File: src/rtl/puzzle_pkg.sv
// Shared types, constants and small helpers for the 3x3 sliding-tile play engine.
// A grid is 9 nibbles packed with cell i at bits [4*i+3:4*i].
package puzzle_pkg;

    typedef enum logic [2:0] {
        ST_EMPTY  = 3'd0,
        ST_SCAN   = 3'd1,
        ST_PLAY   = 3'd2,
        ST_SOLVED = 3'd3,
        ST_ERROR  = 3'd4
    } state_t;

    localparam int          GRID_W       = 36;
    localparam logic [3:0]  CELL_FIRST   = 4'd0;
    localparam logic [3:0]  CELL_LAST    = 4'd8;
    localparam logic [3:0]  ROW_STRIDE   = 4'd3;
    localparam logic [3:0]  CELL_MAX_VAL = 4'd8;

    // Goal 1 2 3 / 4 5 6 / 7 8 0, cell 8 in the top nibble.
    localparam logic [GRID_W-1:0] GOAL = {4'd0, 4'd8, 4'd7, 4'd6, 4'd5, 4'd4, 4'd3, 4'd2, 4'd1};

    localparam logic [6:0] SEG_DASH = 7'b0111111;
    localparam logic [6:0] SEG_OFF  = 7'b1111111;

    function automatic logic [6:0] seg_digit(input logic [3:0] v);
        case (v)
            4'd0:    seg_digit = 7'b1000000;
            4'd1:    seg_digit = 7'b1111001;
            4'd2:    seg_digit = 7'b0100100;
            4'd3:    seg_digit = 7'b0110000;
            4'd4:    seg_digit = 7'b0011001;
            4'd5:    seg_digit = 7'b0010010;
            4'd6:    seg_digit = 7'b0000010;
            4'd7:    seg_digit = 7'b1111000;
            4'd8:    seg_digit = 7'b0000000;
            4'd9:    seg_digit = 7'b0010000;
            default: seg_digit = SEG_OFF;
        endcase
    endfunction

    function automatic logic [3:0] cell_at(input logic [GRID_W-1:0] g, input logic [3:0] i);
        case (i)
            4'd0:    cell_at = g[3:0];
            4'd1:    cell_at = g[7:4];
            4'd2:    cell_at = g[11:8];
            4'd3:    cell_at = g[15:12];
            4'd4:    cell_at = g[19:16];
            4'd5:    cell_at = g[23:20];
            4'd6:    cell_at = g[27:24];
            4'd7:    cell_at = g[31:28];
            4'd8:    cell_at = g[35:32];
            default: cell_at = 4'd0;
        endcase
    endfunction

    function automatic logic [1:0] cell_col(input logic [3:0] i);
        case (i)
            4'd0, 4'd3, 4'd6: cell_col = 2'd0;
            4'd1, 4'd4, 4'd7: cell_col = 2'd1;
            4'd2, 4'd5, 4'd8: cell_col = 2'd2;
            default:          cell_col = 2'd0;
        endcase
    endfunction

endpackage

File: src/rtl/puzzle_play_engine_btn_debounce.sv
// Button conditioner: 2-flop synchroniser, stability counter, one-cycle pulse on
// each accepted rising level.
module btn_debounce #(
    parameter int DB_W = 16
) (
    input  logic clk,
    input  logic clr,
    input  logic btn_i,
    output logic pulse_o
);

    localparam logic [DB_W-1:0] CNT_ONE = {{(DB_W-1){1'b0}}, 1'b1};
    localparam logic [DB_W-1:0] CNT_MAX = {DB_W{1'b1}};

    logic [1:0]      sync_q;
    logic            level_q;
    logic [DB_W-1:0] cnt_q;
    logic            pulse_q;

    // The level flips only after the synchronised input differed for 2^DB_W edges.
    always_ff @(posedge clk) begin
        if (clr) begin
            sync_q  <= 2'b00;
            level_q <= 1'b0;
            cnt_q   <= '0;
            pulse_q <= 1'b0;
        end else begin
            sync_q  <= {sync_q[0], btn_i};
            pulse_q <= 1'b0;
            if (sync_q[1] == level_q) begin
                cnt_q <= '0;
            end else if (cnt_q == CNT_MAX) begin
                cnt_q   <= '0;
                level_q <= sync_q[1];
                pulse_q <= sync_q[1];
            end else begin
                cnt_q <= cnt_q + CNT_ONE;
            end
        end
    end

    assign pulse_o = pulse_q;

endmodule

File: src/rtl/puzzle_play_engine.sv
// Sliding-tile play engine: captures and validates a 3x3 grid, applies debounced
// direction moves to the blank, detects the goal and drives a 4-digit display.
module puzzle_play_engine
    import puzzle_pkg::*;
#(
    parameter int CLKDIV_W = 20,
    parameter int DB_W     = 16
) (
    input  logic        clk,
    input  logic        clr,
    input  logic        load,
    input  logic [11:0] row1_in,
    input  logic [11:0] row2_in,
    input  logic [11:0] row3_in,
    input  logic        btnu,
    input  logic        btnd,
    input  logic        btnl,
    input  logic        btnr,
    input  logic [2:0]  sel,
    output logic [6:0]  a_to_g,
    output logic [3:0]  an,
    output logic        dp,
    output logic        solved,
    output logic        err,
    output logic [7:0]  move_count
);

    localparam logic [CLKDIV_W-1:0] DIV_ONE = {{(CLKDIV_W-1){1'b0}}, 1'b1};

    state_t              state_q, state_d;
    logic [GRID_W-1:0]   grid_q, grid_d;
    logic [3:0]          blank_q, blank_d;
    logic [3:0]          idx_q, idx_d;
    logic [3:0]          zeros_q, zeros_d;
    logic                bad_q, bad_d;
    logic                solved_q, solved_d;
    logic                err_q, err_d;
    logic [7:0]          count_q, count_d;
    logic [CLKDIV_W-1:0] clkdiv_q;
    logic [6:0]          seg_q, seg_d;
    logic [3:0]          an_q, an_d;

    logic       pu_s, pd_s, pl_s, pr_s;
    logic [3:0] tgt_s, tile_s, scan_cell_s, zeros_s;
    logic       legal_s, bad_s;
    logic [1:0] digit_s;
    logic [3:0] row_base_s, disp_val_s;
    logic       row_ok_s;

    btn_debounce #(.DB_W(DB_W)) u_db_u (.clk(clk), .clr(clr), .btn_i(btnu), .pulse_o(pu_s));
    btn_debounce #(.DB_W(DB_W)) u_db_d (.clk(clk), .clr(clr), .btn_i(btnd), .pulse_o(pd_s));
    btn_debounce #(.DB_W(DB_W)) u_db_l (.clk(clk), .clr(clr), .btn_i(btnl), .pulse_o(pl_s));
    btn_debounce #(.DB_W(DB_W)) u_db_r (.clk(clk), .clr(clr), .btn_i(btnr), .pulse_o(pr_s));

    // Pick the highest-priority direction (U>D>L>R); its legality alone decides the move.
    always_comb begin
        tgt_s   = blank_q;
        legal_s = 1'b0;
        if (pu_s) begin
            tgt_s   = blank_q - ROW_STRIDE;
            legal_s = (blank_q >= ROW_STRIDE);
        end else if (pd_s) begin
            tgt_s   = blank_q + ROW_STRIDE;
            legal_s = (blank_q <= (CELL_LAST - ROW_STRIDE));
        end else if (pl_s) begin
            tgt_s   = blank_q - 4'd1;
            legal_s = (cell_col(blank_q) != 2'd0);
        end else if (pr_s) begin
            tgt_s   = blank_q + 4'd1;
            legal_s = (cell_col(blank_q) != 2'd2);
        end else begin
            tgt_s   = blank_q;
            legal_s = 1'b0;
        end
        tile_s = cell_at(grid_q, tgt_s);
    end

    // Engine next state: load beats everything, SCAN walks one cell per cycle.
    always_comb begin
        state_d     = state_q;
        grid_d      = grid_q;
        blank_d     = blank_q;
        idx_d       = idx_q;
        zeros_d     = zeros_q;
        bad_d       = bad_q;
        solved_d    = solved_q;
        err_d       = err_q;
        count_d     = count_q;
        scan_cell_s = cell_at(grid_q, idx_q);
        zeros_s     = zeros_q + ((scan_cell_s == 4'd0) ? 4'd1 : 4'd0);
        bad_s       = bad_q | (scan_cell_s > CELL_MAX_VAL);
        if (load) begin
            state_d  = ST_SCAN;
            grid_d   = {row3_in[3:0], row3_in[7:4], row3_in[11:8],
                        row2_in[3:0], row2_in[7:4], row2_in[11:8],
                        row1_in[3:0], row1_in[7:4], row1_in[11:8]};
            blank_d  = CELL_FIRST;
            idx_d    = CELL_FIRST;
            zeros_d  = 4'd0;
            bad_d    = 1'b0;
            solved_d = 1'b0;
            err_d    = 1'b0;
            count_d  = 8'd0;
        end else begin
            case (state_q)
                ST_SCAN: begin
                    zeros_d = zeros_s;
                    bad_d   = bad_s;
                    idx_d   = idx_q + 4'd1;
                    if (scan_cell_s == 4'd0) begin
                        blank_d = idx_q;
                    end else begin
                        blank_d = blank_q;
                    end
                    if (idx_q == CELL_LAST) begin
                        if ((zeros_s == 4'd1) && !bad_s) begin
                            if (grid_q == GOAL) begin
                                state_d  = ST_SOLVED;
                                solved_d = 1'b1;
                            end else begin
                                state_d = ST_PLAY;
                            end
                        end else begin
                            state_d = ST_ERROR;
                            err_d   = 1'b1;
                        end
                    end else begin
                        state_d = ST_SCAN;
                    end
                end
                ST_PLAY: begin
                    if (grid_q == GOAL) begin
                        state_d  = ST_SOLVED;
                        solved_d = 1'b1;
                    end else if (legal_s) begin
                        for (int i = 0; i < 9; i++) begin
                            if (4'(i) == blank_q) begin
                                grid_d[4*i +: 4] = tile_s;
                            end else if (4'(i) == tgt_s) begin
                                grid_d[4*i +: 4] = 4'd0;
                            end else begin
                                grid_d[4*i +: 4] = grid_q[4*i +: 4];
                            end
                        end
                        blank_d = tgt_s;
                        count_d = (count_q == 8'hFF) ? count_q : count_q + 8'd1;
                    end else begin
                        state_d = ST_PLAY;
                    end
                end
                ST_EMPTY, ST_SOLVED, ST_ERROR: begin
                    state_d = state_q;
                end
                default: begin
                    state_d = ST_EMPTY;
                end
            endcase
        end
    end

    // Display: lowest set sel bit picks the row; digit 3 flags a solved grid.
    always_comb begin
        digit_s    = clkdiv_q[CLKDIV_W-1 -: 2];
        row_ok_s   = 1'b1;
        row_base_s = 4'd0;
        if (sel[0]) begin
            row_base_s = 4'd0;
        end else if (sel[1]) begin
            row_base_s = 4'd3;
        end else if (sel[2]) begin
            row_base_s = 4'd6;
        end else begin
            row_ok_s = 1'b0;
        end
        disp_val_s = cell_at(grid_q, row_base_s + (4'd2 - {2'b00, digit_s}));
        an_d  = 4'b1111;
        seg_d = SEG_OFF;
        if (!row_ok_s) begin
            an_d  = 4'b1111;
            seg_d = SEG_OFF;
        end else begin
            an_d = ~(4'b0001 << digit_s);
            if ((state_q == ST_EMPTY) || (state_q == ST_ERROR)) begin
                seg_d = SEG_DASH;
            end else if (digit_s == 2'd3) begin
                seg_d = solved_q ? SEG_DASH : SEG_OFF;
            end else if (disp_val_s == 4'd0) begin
                seg_d = SEG_OFF;
            end else begin
                seg_d = seg_digit(disp_val_s);
            end
        end
    end

    // State and output registers.
    always_ff @(posedge clk) begin
        if (clr) begin
            state_q  <= ST_EMPTY;
            grid_q   <= '0;
            blank_q  <= 4'd0;
            idx_q    <= 4'd0;
            zeros_q  <= 4'd0;
            bad_q    <= 1'b0;
            solved_q <= 1'b0;
            err_q    <= 1'b0;
            count_q  <= 8'd0;
            clkdiv_q <= '0;
            seg_q    <= SEG_OFF;
            an_q     <= 4'b1111;
        end else begin
            state_q  <= state_d;
            grid_q   <= grid_d;
            blank_q  <= blank_d;
            idx_q    <= idx_d;
            zeros_q  <= zeros_d;
            bad_q    <= bad_d;
            solved_q <= solved_d;
            err_q    <= err_d;
            count_q  <= count_d;
            clkdiv_q <= clkdiv_q + DIV_ONE;
            seg_q    <= seg_d;
            an_q     <= an_d;
        end
    end

    assign a_to_g     = seg_q;
    assign an         = an_q;
    assign dp         = 1'b1;
    assign solved     = solved_q;
    assign err        = err_q;
    assign move_count = count_q;

endmodule

File: config.mk
export PLATFORM = ihp-sg13g2
export DESIGN_NAME = puzzle_play_engine
export DESIGN_NICKNAME = d
export VERILOG_FILES = /design/src/rtl/puzzle_pkg.sv /design/src/rtl/puzzle_play_engine_btn_debounce.sv /design/src/rtl/puzzle_play_engine.sv
export SDC_FILE = /design/constraint.sdc
export NUM_CORES = 1
export LEC_CHECK = 0
export BUFFER_PORTS_ARGS = -buffer_cell sg13g2_buf_2
export CELL_PAD_IN_SITES_DETAIL_PLACEMENT = 0
export CELL_PAD_IN_SITES_GLOBAL_PLACEMENT = 1
export CORE_UTILIZATION = 35
export DETAILED_ROUTE_END_ITERATION = 8
export PLACE_DENSITY = 0.59
export SLEW_MARGIN = 5
export SYNTH_ARGS = -nofsm -noshare
export SYNTH_HDL_FRONTEND = slang
export SYNTH_SLANG_ARGS = --single-unit
File: constraint.sdc
create_clock -name clk -period 1.98 [get_ports clk]
set_input_delay 0.396 -clock clk [delete_from_list [all_inputs] [get_ports clk]]
set_output_delay 0.396 -clock clk [all_outputs]
set_load 0.01 [all_outputs]
Word-level counts from Yosys, hierarchy flattened:

Memory sizes are Yosys's and may differ from the RTL's. A register that Yosys moved wholly into a read port is not among the register bits.
Cells that the tools add are included.
Widths: inputs -> output; s select.

* bits in registers: 173
* latch bits: 0
* bits in writable memories: 0
* memory bits (read-only): 176
* output and inout port bits: 22
* logic and storage cells: 264
* memories kept: 3

* add/sub/neg operators: 14
* multiply operators: 0
* div/mod/pow operators: 0
* $lt $le $gt $ge: 3
* eq/ne operators: 66
* shift-type cells: 1
* muxes and demuxes: 70
* bitwise logic cells: 15
* reduce and logical (&&, ||, !) cells: 54

Memories
* (name not given): depth 16, bits a word 7, read ports 1, clocked after Yosys merged registers in 0, wr ports 0, line puzzle_pkg.sv:26 `case (v)`
* (name not given): depth 16, bits a word 2, read ports 1, clocked after Yosys merged registers in 1, wr ports 0, line puzzle_pkg.sv:57 `case (i)`
* (name not given): depth 16, bits a word 2, read ports 1, clocked after Yosys merged registers in 1, wr ports 0, line puzzle_pkg.sv:57

Operators by type and width (count)
* $mux 36: 4
* $mux 4: 29
* $pmux 4 s9: 3
* $add 16x1->16 const B: 4
* $eq 16x16->1 const B: 4
* $eq 4x3->1 const B: 12
* $reduce_and 4->1: 11
* $eq 36x32->1 const B: 1
* $eq 3x4->1 const A: 8
* $reduce_or 3->1: 10
* $mux 7: 4
* $reduce_bool 3->1: 9
* $eq 4x2->1 const B: 6
* $logic_not 4->1: 6
* $mux 3: 7
* $add 20x1->20 const B: 1
* $eq 2x4->1 const A: 4
* $eq 4x1->1 const B: 4
* $ne 2x2->1 const B: 8
* $mux 2: 7
* $mux 1: 13
* $not 1->1: 13
* $eq 4x4->1 const B: 3
* $reduce_and 2->1: 6
* 34 further kinds: 46

Logic depth before layout (Yosys ltp):

Gate-level depths: netlist of run 1.

* depth in word-level cells: 14
* gate-level depth with buffers: 14
* gate-level depth less buffers: 9

Hierarchy:

A second synthesis of run 1 with hierarchy kept.

* cells, all modules: 1130
* area, all modules: 18073.0 µm²

By module, submodules not included
* puzzle_play_engine: times used 1, cells an instance 754, area each 11192.8 µm², sequential area each 4653.9 µm²
* btn_debounce: times used 4, cells an instance 94, area each 1720.1 µm², sequential area each 979.8 µm²

Worst setup path after synthesis of run 1:

Ideal clock, no wire load.

* kind: register to register
* start point: register blank_q[1]
* end point: register grid_q[11]
* library setup time: 0.127 ns
* arrival: 1.627 ns
* required time: 1.853 ns
* setup slack: 0.226 ns
* stages on the path, launching flop included: 13
* path buffers: 4
* cell sequence: dfrbpq_1 buf_16 nor3_2 a221oi_1 o21ai_1 xor2_1 buf_8 o21ai_1 a221oi_1 buf_2 or4_2 buf_8 o21ai_1

* longest elaborated chain between the ends: 12
* elaborated cells between the ends (all ways): 32
* classes of those cells: add/sub: 4; order compare: 2; eq/ne: 10; mux: 12; reduce/logical: 4

Ends and longest elaborated chain
* from (decl): line puzzle_play_engine.sv:32 `logic [3:0] blank_q, blank_d;`
* from (signal assigned): line puzzle_play_engine.sv:213 `blank_q <= blank_d;`
* $add 4x1->4: line puzzle_play_engine.sv:69 `tgt_s = blank_q + 4'd1;`
* $mux 4: line puzzle_play_engine.sv:68 `end else if (pr_s) begin`
* $mux 4: line puzzle_play_engine.sv:65 `end else if (pl_s) begin`
* $mux 4: line puzzle_play_engine.sv:62 `end else if (pd_s) begin`
* $mux 4: line puzzle_play_engine.sv:59 `if (pu_s) begin`
* $eq 4x4->1, or another cell as far along: line puzzle_pkg.sv:42 `case (i)`
* $pmux 4 s9: line puzzle_pkg.sv:42
* $mux 4: line puzzle_play_engine.sv:137 `if (4'(i) == blank_q) begin`
* $mux 36: line puzzle_play_engine.sv:135 `end else if (legal_s) begin`
* $mux 36: line puzzle_play_engine.sv:132 `if (grid_q == GOAL) begin`
* $mux 36: line puzzle_play_engine.sv:105 `case (state_q)`
* $mux 36: line puzzle_play_engine.sv:92 `if (load) begin`
* to (signal assigned): line puzzle_play_engine.sv:212 `grid_q <= grid_d;`
* to (decl): line puzzle_play_engine.sv:31 `logic [GRID_W-1:0] grid_q, grid_d;`

Parallel ways exist; a longest one is shown, timed or not. The select of a mux whose other input is x is not followed.
A chain may end at the register's enable or synchronous reset.

==> load_flow_metrics.sql, run 1 <==
INSERT INTO impl_metrics (metric_group, metric, value, unit) VALUES
('drt', 'wire_per_inst', '25.4', 'um'),
('floorplanning', 'die_w', '261', 'um'),
('drt', 'dr.first_iter.drc_count', '336', ''),
('placement', 'dp_area', '20100', 'um2'),
('global_routing', 'grt.overflow.total', '0', ''),
('floorplanning', 'floorplan.io_pins', '68', ''),
('drt', 'post-route-drc-count', '0', ''),
('floorplanning', 'tap-cell-count', '0', ''),
('floorplanning', 'fp.dieH', '261', 'um'),
('synth', 'synth_cell_types', '39', ''),
('sta', 'timing.max_slew.rel_slack', '86.4', '%'),
('synth', 'postSynthCellCount', '1086', ''),
('finish', 'finalNetCount', '1498', ''),
('setup_path', 'crit_required', '2.25', 'ns'),
('finish', 'diodes', '0', ''),
('sta', 'rsz_0062_raised_after_global_routing', 'yes', ''),
('outcome', 'run_status', 'complete, but fails checks', ''),
('synth', 'total_of_flip_flops_plus_latches_after_synthesis', '175', ''),
('sta', 'report.final.hold_viol_count', '0', ''),
('setup_path', 'setup.worst_path.class', 'flop to flop', ''),
('finish', 'most_common_cell_after_layout_fill_and_taps_aside', 'tiehi', ''),
('finish', 'final_design_area_no_fill', '21800', 'um2'),
('sta', 'timing.clock.skew', '0.0143', 'ns'),
('drt', 'detail_route.first_pass.iterations', '4', ''),
('placement', 'placement.io_buffers', '66', ''),
('run', 'drv.max_cap_violation_count', '0', ''),
('drt', 'detailed_route_wl', '37200', 'um'),
('cts', 'htree_num_levels', '5', ''),
('floorplanning', 'placeableCoreArea', '50300', 'um2'),
('global_routing', 'number_of_global_route_vias_before_repair', '8565', ''),
('pwr', 'design_power_total', '8.95', 'mW'),
('pwr', 'vdd_drop_max', '0.00638', 'V'),
('placement', 'post-place-ws', '-0.00181', 'ns'),
('drt', 'final_antenna_net_count', '0', ''),
('cts', 'clock_transition_at_path_regs', '0.03', 'ns'),
('sta', 'fmax', '0.526', 'GHz'),
('synth', 'synthesis_warnings', '1', ''),
('floorplanning', 'floorplan.rows', '59', ''),
('setup_path', 'critical_path.max_fanout', '6', ''),
('placement', 'detailedPlacementHpwl', '29300', 'um'),
('global_routing', 'grt_max_degree', '17', ''),
('sta', 'transition_time_of_the_tightest_slew_check_pin', '0.340', 'ns'),
('min_path', 'worst_hold_path_type', 'primary input to flop', ''),
('placement', 'globalplace.congestion', '0.500', ''),
('synth', 'dominantRegCellSynth', 'dfrbpq_1', ''),
('setup_path', 'setup.worst_path.start_class', 'flop', ''),
('pwr', 'total_power_density_per_cell_area', '410', 'nW/um2'),
('sta', 'min_period', '1.90', 'ns'),
('setup_path', 'critical_path_data_arrival_time', '2.17', 'ns'),
('synth', 'syn-mean-instance-area', '16.5', 'um2'),
('cts', 'tritoncts_clock_tree', 'built', ''),
('floorplanning', 'die-area', '68200', 'um2'),
('sta', 'setup_slack_after_layout', '0.0798', 'ns'),
('sta', 'fanout_violations', '1', ''),
('sta', 'final.period_utilization', '96.0', '%'),
('cts', 'root_buffer', 'buf_8', ''),
('finish', 'layout_common_cells', '176 x tiehi, 171 x dfrbpq_1, 136 x nor2_1', ''),
('sta', 'fin_setup_tns', '0', 'ns'),
('sta', 'drv_slew', '0', ''),
('global_routing', 'gr-usage-all-layers', '7.20', '%'),
('synth', 'yosysSeqAreaShare', '47.9', '%'),
('drt', 'detailroute.via_count', '8254', ''),
('global_routing', 'antenna_found_initial', '0', ''),
('cts', 'clock_latency', '0.38', 'ns'),
('drt', 'number_of_vias_per_cell_after_detailed_routing', '5.63', ''),
('finish', 'syn_to_final_growth', '22.0', '%'),
('cts', 'buffer_levels_on_the_longest_clock_path', '3', ''),
('synth', 'post_synthesis_cell_area', '17900', 'um2'),
('global_routing', 'grt_first_pass_wirelength', '57300', 'um'),
('cts', 'cts_num_sinks', '175', ''),
('cts', 'cts_buffers', '49', ''),
('sta', 'number_of_failing_setup_endpoints_in_the_final_timing_report', '0', ''),
('floorplanning', 'initial_utilization', '35.6', '%'),
('outcome', 'violations', 'fanout limit', ''),
('pwr', 'power.leakage', '1870', 'nW'),
('finish', 'drive_above_1_share', '12.5', '%'),
('setup_path', 'end_kind', 'flop', '');
cell type report:
| class | instances | area (um2) |
|---|---|---|
| repair buffers | 231 | 1950 |
| fillers | 3112 | 28500 |
| clock inverters | 15 | 81.6 |
| tie cells | 176 | 1280 |
| inverters | 38 | 210 |
| clock buffers | 49 | 1500 |
| flip-flops and latches | 175 | 8580 |
| multi-input cells | 781 | 8230 |
report_power, final:
group	total, mW	switching [mW]	internal [mW]
Combinational	0.455	0.271	0.184
Sequential	4.89	0.0451	4.84
Clock	3.61	1.19	2.42
per-stage QoR:
step / std cells / hold slack, ns / util, %
5_1_grt: 1465 / 0.125 / 43.4
6_report: 1465 / 0.176 / 43.4
4_1_cts: 1453 / 0.140 / 43.1
3_5_place_dp: 1389 / 0.248 / 39.9
2_1_floorplan: 1261 / 0.246 / -
3_3_place_gp: 1389 / 0.247 / 39.9
critical path, stage by stage, from the launching register on:
cell      delay [ns]
dfrbpq_1        0.23
or3_1           0.22
a221oi_1        0.19
nor3_1          0.09
nor4_2          0.27
a21o_1          0.18
buf_2           0.10
mux2_1          0.23
xor2_1          0.12
mux2_1          0.12
and2_1          0.07
logic make-up after synthesis:
kind of cell | count (synthesis) | share of synthesized area (%)
buf+inv | 129 | 6.40
flops | 175 | 47.9
compound gates | 182 | 10.9
other cells | 1 | 0.0405
mux | 18 | 2.27
simple gates | 478 | 24.2
xor+xnor | 103 | 8.35
flip-flops by register name, indices dropped and copies added, names as in the netlist, 3 cells and up, named ones only:
signal        flops
u_db_u.cnt_q     16
clkdiv_q         20
grid_q           36
u_db_r.cnt_q     16
u_db_l.cnt_q     16
state_q           3
an                4
u_db_d.cnt_q     16
blank_q           4
a_to_g            7
idx_q             4
move_count        8
zeros_q           4
repair_timing:
action                     4_1_cts  5_1_grt
gates resized for setup          1       22
hold endpoints to repair         0        0
setup buffers                    0       12
setup endpoints to repair        3       42
pin swaps                        0       15
hold buffers                     0        0
Yosys cell counts (all sizes together), types with 12 or more instances:
library cell / n / area share [%]
mux2: 14 / 1.4
a221oi: 23 / 1.9
nor2: 140 / 5.7
dfrbpq: 175 / 48
a21o: 22 / 1.6
and4: 14 / 1.1
a22oi: 44 / 2.7
buf: 91 / 5.2
nand2: 69 / 2.8
o21ai: 56 / 2.8
nor2b: 45 / 2.3
and2: 29 / 1.5
nand4: 21 / 1.3
inv: 38 / 1.2
a21oi: 37 / 1.9
nand2b: 28 / 1.4
and3: 12 / 0.85
xor2: 54 / 4.4
nand3: 47 / 2.4
nor3: 17 / 0.98
xnor2: 49 / 4.0
nor4: 24 / 1.8
per-layer routing:
metal	part of all wire [%]	wire, um	global-route usage (%)	vias up
Metal1	-	-	-	4431
Metal2	50	18700	16.7	3677
Metal3	47	17300	12.4	146
Metal4	3.2	1180	0.120	0
Metal5	0	0	0	-
final timing paths:
check | startpoint | to | slack, ns | cells past startpoint
max | grid_q[30]$_SDFFE_PP0P_ | flop | 0.08 | 10
max reg2reg | grid_q[30]$_SDFFE_PP0P_ | flop | 0.08 | 10
min | btnu | u_db_u.sync_q[0]$_SDFF_PP0_ | 0.18 | 2
min reg2reg | u_db_l.sync_q[0]$_SDFF_PP0_ | u_db_l.sync_q[1]$_SDFF_PP0_ | 0.26 | 1
Note: power is estimated with default switching activity, not from simulation.
==> run 2, diff against run 1 <==
Settings changed: CORE_MARGIN from default to 25, PLACE_DENSITY 0.59 to 0.73.
==> run 2 against run 1 <==
  * Largest cell class unchanged
  * Critical path type unchanged
  * The flow still finishes with violations (fanout limit)
  * Setup slack got worse by 0.010 ns
  * Via count increased by 0.82%
  * Cell count decreased by 0.61%
  * Wire length is 1.4% lower
  * Total power is essentially flat
  * Highest routed layer is now Metal5
==> load_flow_metrics.sql, run 2 (synthesis gave the netlist of run 1 again) <==
INSERT INTO impl_metrics (metric_group, metric, value, unit) VALUES
('setup_path', 'setup.worst_path.class', 'flop to flop', ''),
('setup_path', 'crit_required', '2.22', 'ns'),
('pwr', 'design_power_total', '8.95', 'mW'),
('sta', 'report.final.hold_viol_count', '0', ''),
('pwr', 'vdd_drop_max', '0.00593', 'V'),
('run', 'drv.max_cap_violation_count', '0', ''),
('drt', 'detailed_route_wl', '36700', 'um'),
('sta', 'transition_time_of_the_tightest_slew_check_pin', '0.525', 'ns'),
('finish', 'largest_register', 'grid_q', ''),
('drt', 'final_antenna_net_count', '0', ''),
('placement', 'globalplace.congestion', '0.549', ''),
('cts', 'cts_num_sinks', '175', ''),
('outcome', 'violations', 'fanout limit', ''),
('min_path', 'holdPathEnd', 'u_db_l.sync_q[0]$_SDFF_PP0_', ''),
('finish', 'largest_registers', 'grid_q (36), clkdiv_q (20)', ''),
('setup_path', 'rr_worst_depth', '9', ''),
('drt', 'wire_per_inst', '25.2', 'um'),
('finish', 'syn_to_final_growth', '21.4', '%'),
('floorplanning', 'floorplan.io_pins', '68', ''),
('cts', 'htree_num_levels', '5', ''),
('min_path', 'hold-path-cell-count', '2', ''),
('floorplanning', 'die-area', '76300', 'um2'),
('setup_path', 'cp_num_buf_inv', '2', ''),
('setup_path', 'critical_path.top_delay_family', 'simple AND/OR/NAND/NOR gates', ''),
('sta', 'fanout_violations', '1', ''),
('placement', 'dp_area', '19900', 'um2'),
('setup_path', 'critical_path_data_arrival_time', '2.15', 'ns'),
('finish', 'final_design_area_no_fill', '21700', 'um2'),
('drt', 'post-route-drc-count', '0', ''),
('finish', 'drive_above_1_share', '12.6', '%'),
('finish', 'diodes', '0', ''),
('global_routing', 'grt_first_pass_wirelength', '56500', 'um'),
('sta', 'setup_slack_after_layout', '0.0697', 'ns'),
('sta', 'fmax', '0.523', 'GHz'),
('global_routing', 'gr-usage-all-layers', '6.30', '%'),
('finish', 'layout_common_cells', '176 x tiehi, 171 x dfrbpq_1, 139 x nor2_1', ''),
('finish', 'most_common_cell_after_layout_fill_and_taps_aside', 'tiehi', ''),
('floorplanning', 'fp.dieH', '276', 'um'),
('drt', 'detailroute.via_count', '8322', ''),
('setup_path', 'r2r_slack', '0.07', 'ns'),
('floorplanning', 'initial_utilization', '35.6', '%'),
('sta', 'number_of_failing_setup_endpoints_in_the_final_timing_report', '0', ''),
('setup_path', 'end_kind', 'flop', ''),
('finish', 'n_fill_cell', '3099', ''),
('cts', 'tritoncts_clock_tree', 'built', ''),
('drt', 'detail_route.wirelength.metal2', '18800', 'um'),
('setup_path', 'critical_path.max_fanout', '8', ''),
('cts', 'buffer_levels_on_the_longest_clock_path', '3', ''),
('placement', 'placement.io_buffers', '66', ''),
('sta', 'min_period', '1.91', 'ns'),
('sta', 'fin_setup_tns', '0', 'ns'),
('finish', 'total_area_of_sequential_cells', '8580', 'um2'),
('setup_path', 'critical-path-slowest-cell', 'nor4_1', ''),
('sta', 'final.period_utilization', '96.5', '%'),
('min_path', 'worst_hold_path_type', 'primary input to flop', ''),
('global_routing', 'grt_max_degree', '17', ''),
('drt', 'metal3WireLength', '16500', 'um'),
('global_routing', 'number_of_global_route_vias_before_repair', '8510', ''),
('pwr', 'total_power_density_per_cell_area', '412', 'nW/um2'),
('placement', 'post-place-ws', '-0.0526', 'ns'),
('drt', 'metal4_wirelength', '1270', 'um'),
('drt', 'detail_route.first_pass.iterations', '4', ''),
('sta', 'timing.clock.skew', '0.0202', 'ns'),
('setup_path', 'setup.worst_path.start_class', 'flop', ''),
('cts', 'cts-hold-fix-buffers', '0', ''),
('finish', 'finalNonFillerCells', '1456', ''),
('sta', 'rsz_0062_raised_after_global_routing', 'yes', ''),
('finish', 'largest_reg_flops', '36', ''),
('setup_path', 'reg2reg_start', 'u_db_u.pulse_o$_SDFF_PP0_', ''),
('global_routing', 'antenna_found_initial', '0', ''),
('drt', 'dr.first_iter.drc_count', '583', ''),
('sta', 'whs', '0.174', 'ns'),
('setup_path', 'cell_repeated_most_along_the_worst_path', 'o21ai_1', ''),
('cts', 'clock_latency', '0.38', 'ns'),
('floorplanning', 'placeableCoreArea', '50300', 'um2'),
('placement', 'count_of_placed_standard_cells_including_taps', '1373', ''),
('global_routing', 'grt.overflow.total', '0', ''),
('finish', 'multi_input_area', '8240', 'um2'),
('cts', 'cts_buffers', '49', ''),
('floorplanning', 'die_w', '276', 'um'),
('floorplanning', 'floorplan.rows', '59', ''),
('placement', 'detailedPlacementHpwl', '28800', 'um'),
('sta', 'drv_slew', '0', ''),
('drt', 'number_of_vias_per_cell_after_detailed_routing', '5.72', ''),
('outcome', 'run_status', 'complete, but fails checks', ''),
('setup_path', 'timing.critical_path.slowest_cell_delay', '0.30', 'ns'),
('finish', 'finalNetCount', '1489', ''),
('setup_path', 'crit_path_cell_trace', 'nor4_1 > xnor2_1 > buf_1 > nand4_1 > o21ai_1 > a221oi_1 > buf_2 > or4_2 > o21ai_1', ''),
('floorplanning', 'tap-cell-count', '0', ''),
('pwr', 'power.leakage', '1880', 'nW'),
('sta', 'timing.max_slew.rel_slack', '79.0', '%'),
('finish', 'final_core_utilization', '43.2', '%'),
('setup_path', 'worst_flop_to_flop_path_endpoint', 'grid_q[11]$_SDFFE_PP0P_', ''),
('cts', 'root_buffer', 'buf_8', ''),
('min_path', 'min_from', 'btnl', ''),
('cts', 'clock_transition_at_path_regs', '0.03', 'ns');
[run 2: cell count changes in the layout (fill, tap and decap cells not counted), moves of 3 or more]
| cell | before | now |
|---|---|---|
| buf_1 | 128 | 118 |
| buf_2 | 95 | 100 |
| buf_8 | 38 | 34 |
| nor2_1 | 136 | 139 |
| nor2_2 | 4 | 1 |
[run 2: worst max-delay path by stage]
stage | from | end | slack, ns | depth (start not counted)
final | u_db_u.pulse_o$_SDFF_PP0_ | grid_q[11]$_SDFFE_PP0P_ | 0.07 | 9
after global routing | grid_q[26]$_SDFFE_PP0P_ | flop | -0.03 | 11
after CTS | grid_q[11]$_SDFFE_PP0P_ | flop | 0.0004 | 12
after detailed placement | blank_q[1]$_SDFFE_PP0P_ | grid_q[32]$_SDFFE_PP0P_ | -0.05 | 12
after global placement | blank_q[1]$_SDFFE_PP0P_ | grid_q[32]$_SDFFE_PP0P_ | 0.03 | 12
after floorplan | blank_q[1]$_SDFFE_PP0P_ | grid_q[11]$_SDFFE_PP0P_ | 0.23 | 12
[run 2: report_power, final]
group	internal, mW	switching [mW]	total [mW]
Combinational	0.182	0.266	0.449
Sequential	4.84	0.0477	4.89
Clock	2.42	1.19	3.61
Total	7.44	1.50	8.95
[run 2: layer usage]
layer | vias to the layer above | share of wire, % | track usage, %
Metal1 | 4413 | - | -
Metal2 | 3702 | 51 | 15.2
Metal3 | 203 | 45 | 10.3
Metal4 | 4 | 3.5 | 0.151
Metal5 | - | 0.25 | 0.0629
[run 2: timing repair]
action / in CTS / in global routing
pin swaps: 1 / 15
setup buffers: 2 / 17
cloned: 0 / 0
gates resized for setup: 0 / 23
endpoints found under the setup margin: 3 / 49
[run 2: worst reg2reg max path, delay by kind of cell, from the launching register on]
| kind | cells | stage delay, ns |
|---|---|---|
| AOI/OAI and AO/OA | 3 | 0.42 |
| xor gates and xnor gates | 1 | 0.21 |
| buffers and inverters | 2 | 0.25 |
| DFF | 1 | 0.23 |
| and+or+nand+nor | 3 | 0.68 |
[run 2: final cells by class]
cell class                 count  share of cell area [%]
tie                          176                    5.88
timing repair buffer         222                    8.43
sequential                   175                    39.5
clock inverter                15                   0.376
inverter                      38                   0.960
multi-input combinational    781                    37.9
clock buffer                  49                    6.92
==> run 3, diff against run 2 <==
Settings changed: PLACE_DENSITY 0.73 to default, PLACE_DENSITY_LB_ADDON from default to 0.1.
==> run 3 against run 2 <==
  * The run still ends with fanout limit unresolved
  * Critical path type unchanged
  * Sequential cell count stayed put
  * Highest routed layer is now Metal4
  * First-iteration DRC count down 38%
  * Total power rose by 0.35%
  * Critical endpoint is now grid_q[32]$_SDFFE_PP0P_
==> load_flow_metrics.sql, run 3 (synthesis gave the netlist of run 1 again) <==
INSERT INTO impl_metrics (metric_group, metric, value, unit) VALUES
('finish', 'largest_registers', 'grid_q (36), clkdiv_q (20)', ''),
('global_routing', 'antenna_found_initial', '0', ''),
('sta', 'rsz_0062_raised_after_global_routing', 'yes', ''),
('drt', 'detailed_route_wl', '38600', 'um'),
('finish', 'diodes', '0', ''),
('cts', 'clock_transition_at_path_regs', '0.03', 'ns'),
('sta', 'fanout_violations', '1', ''),
('min_path', 'worst_hold_path_type', 'primary input to flop', ''),
('finish', 'largest_reg_flops', '36', ''),
('run', 'drv.max_cap_violation_count', '0', ''),
('pwr', 'p_int', '7.45', 'mW'),
('cts', 'root_buffer', 'buf_8', ''),
('sta', 'fin_setup_tns', '0', 'ns'),
('sta', 'timing.max_slew.rel_slack', '80.2', '%'),
('pwr', 'power_frac_comb', '5.3', '%'),
('finish', 'largest_register', 'grid_q', ''),
('setup_path', 'critical_path_data_arrival_time', '2.18', 'ns'),
('placement', 'globalplace.congestion', '0.543', ''),
('setup_path', 'cell_repeated_most_along_the_worst_path', 'a221oi_1', ''),
('pwr', 'total_power_density_per_cell_area', '407', 'nW/um2'),
('floorplanning', 'fp.dieH', '276', 'um'),
('sta', 'final.period_utilization', '97.6', '%'),
('min_path', 'hold-path-cell-count', '2', ''),
('floorplanning', 'tap-cell-count', '0', ''),
('drt', 'dr.first_iter.drc_count', '359', ''),
('global_routing', 'gr-usage-all-layers', '6.67', '%'),
('sta', 'min_period', '1.93', 'ns'),
('setup_path', 'timing.critical_path.slowest_cell_delay', '0.22', 'ns'),
('cts', 'cts_buffers', '49', ''),
('placement', 'dp_area', '20100', 'um2'),
('drt', 'detailroute.via_count', '8331', ''),
('floorplanning', 'initial_utilization', '35.6', '%'),
('pwr', 'net-switching-power', '1.53', 'mW'),
('floorplanning', 'placeableCoreArea', '50300', 'um2'),
('finish', 'most_common_cell_after_layout_fill_and_taps_aside', 'tiehi', ''),
('pwr', 'power_switching_share', '17.0', '%'),
('global_routing', 'grt_first_pass_wirelength', '58900', 'um'),
('setup_path', 'critical_path.max_fanout', '5', ''),
('setup_path', 'setup.worst_path.start_class', 'flop', ''),
('outcome', 'violations', 'fanout limit', ''),
('global_routing', 'number_of_global_route_vias_before_repair', '8573', ''),
('placement', 'placement.io_buffers', '66', ''),
('global_routing', 'grt.overflow.total', '0', ''),
('sta', 'timing.clock.skew', '0.00879', 'ns'),
('cts', 'tritoncts_clock_tree', 'built', ''),
('drt', 'number_of_vias_per_cell_after_detailed_routing', '5.63', ''),
('sta', 'whs', '0.177', 'ns'),
('cts', 'clock_latency', '0.38', 'ns'),
('sta', 'transition_time_of_the_tightest_slew_check_pin', '0.497', 'ns'),
('floorplanning', 'floorplan.rows', '59', ''),
('sta', 'report.final.hold_viol_count', '0', ''),
('finish', 'final_design_area_no_fill', '22000', 'um2'),
('sta', 'drv_slew', '0', ''),
('setup_path', 'setup.worst_path.class', 'flop to flop', ''),
('finish', 'layout_common_cells', '176 x tiehi, 169 x dfrbpq_1, 136 x nor2_1', ''),
('drt', 'metal3WireLength', '18200', 'um'),
('setup_path', 'crit_path_cell_trace', 'buf_2 > nor3_2 > a221oi_1 > o21ai_1 > xor2_1 > buf_8 > buf_8 > nand3_1 > a221oi_1 > a221oi_1 > buf_2 > or3_1 > a21oi_2', ''),
('setup_path', 'crit_required', '2.23', 'ns'),
('setup_path', 'end_kind', 'flop', ''),
('cts', 'cts-hold-fix-buffers', '0', ''),
('pwr', 'vdd_drop_max', '0.0178', 'V'),
('sta', 'fmax', '0.517', 'GHz'),
('drt', 'post-route-drc-count', '0', ''),
('drt', 'metal4_wirelength', '1240', 'um'),
('drt', 'wire_per_inst', '26.1', 'um'),
('pwr', 'power.leakage', '1850', 'nW'),
('pwr', 'p_clk_share', '40.4', '%'),
('pwr', 'sequentialPowerShare', '54.3', '%'),
('placement', 'count_of_placed_standard_cells_including_taps', '1391', ''),
('drt', 'final_antenna_net_count', '0', ''),
('finish', 'finalNonFillerCells', '1479', ''),
('cts', 'htree_num_levels', '5', ''),
('finish', 'finalNetCount', '1512', ''),
('cts', 'cts_num_sinks', '175', ''),
('floorplanning', 'die_w', '276', 'um'),
('cts', 'buffer_levels_on_the_longest_clock_path', '3', ''),
('finish', 'drive_above_1_share', '13.5', '%'),
('drt', 'detail_route.wirelength.metal2', '19200', 'um'),
('drt', 'detail_route.first_pass.iterations', '5', ''),
('floorplanning', 'die-area', '76300', 'um2'),
('finish', 'syn_to_final_growth', '23.2', '%'),
('global_routing', 'grt_max_degree', '17', ''),
('setup_path', 'critical-path-slowest-cell', 'a221oi_1', ''),
('placement', 'detailedPlacementHpwl', '30400', 'um'),
('setup_path', 'rr_worst_depth', '13', ''),
('outcome', 'run_status', 'complete, but fails checks', ''),
('sta', 'number_of_failing_setup_endpoints_in_the_final_timing_report', '0', ''),
('floorplanning', 'floorplan.io_pins', '68', '');
==> run 3: per-stage QoR <==
step | total power, mW | worst slack, ns | util [%]
after floorplan | 5.19 | 0.226 | -
after global placement | 5.38 | -0.0811 | 39.9
after detailed placement | 5.38 | -0.0661 | 39.9
after CTS | 9.06 | 0.000317 | 43.2
after global routing | 9.30 | -0.0806 | 43.8
final | 8.98 | 0.0468 | 43.8
==> run 3: area by class of cell <==
| cell class | count | area (um2) |
|---|---|---|
| fill | 3169 | 28300 |
| sequential | 175 | 8580 |
| multi-input combinational | 781 | 8260 |
| timing repair buffer | 245 | 2120 |
| clock buffer | 49 | 1500 |
| tie | 176 | 1280 |
| inverter | 38 | 209 |
| clock inverter | 15 | 81.6 |
==> run 3: what timing repair did <==
action | 4_1_cts | 5_1_grt
resized for setup | 4 | 32
pin swaps | 3 | 20
endpoints found under the hold margin | 0 | 0
endpoints found under the setup margin | 18 | 46
setup buffers | 3 | 21
==> run 3: critical path: cells and delay by family, from the launching register on <==
kind / cells / cell delay, ns
XOR/XNOR: 1 / 0.18
flip-flops: 1 / 0.21
buffers and inverters: 4 / 0.43
AND/OR/NAND/NOR: 3 / 0.33
AO/OA/AOI/OAI: 5 / 0.66
==> run 3: metal layers <==
layer   global-route usage (%)  part of all wire, %  vias to the layer above
Metal5                       0                    0                        -
Metal4                   0.269                  3.2                        0
Metal3                    11.6                   47                      151
Metal2                    15.2                   50                     3714
Metal1                       -                    -                     4466
==> run 3: worst paths after layout <==
kind	end	slack [ns]	start
worst min-delay path	u_db_u.sync_q[0]$_SDFF_PP0_	0.18	btnu
worst max register to register	grid_q[32]$_SDFFE_PP0P_	0.05	blank_q[0]$_SDFFE_PP0P_
worst min register to register	u_db_r.sync_q[1]$_SDFF_PP0_	0.26	u_db_r.sync_q[0]$_SDFF_PP0_
worst max-delay path	grid_q[32]$_SDFFE_PP0P_	0.05	blank_q[0]$_SDFFE_PP0P_
==> run 3: power groups by stage <==
stage | clock network [mW] | logic [mW] | registers (mW)
CTS | 3.72 | 0.458 | 4.88
detailed placement | 0 | 0.455 | 4.92
floorplan | 0 | 0.281 | 4.91
global route | 3.90 | 0.525 | 4.88
global placement | 0 | 0.460 | 4.92
finish | 3.63 | 0.472 | 4.88
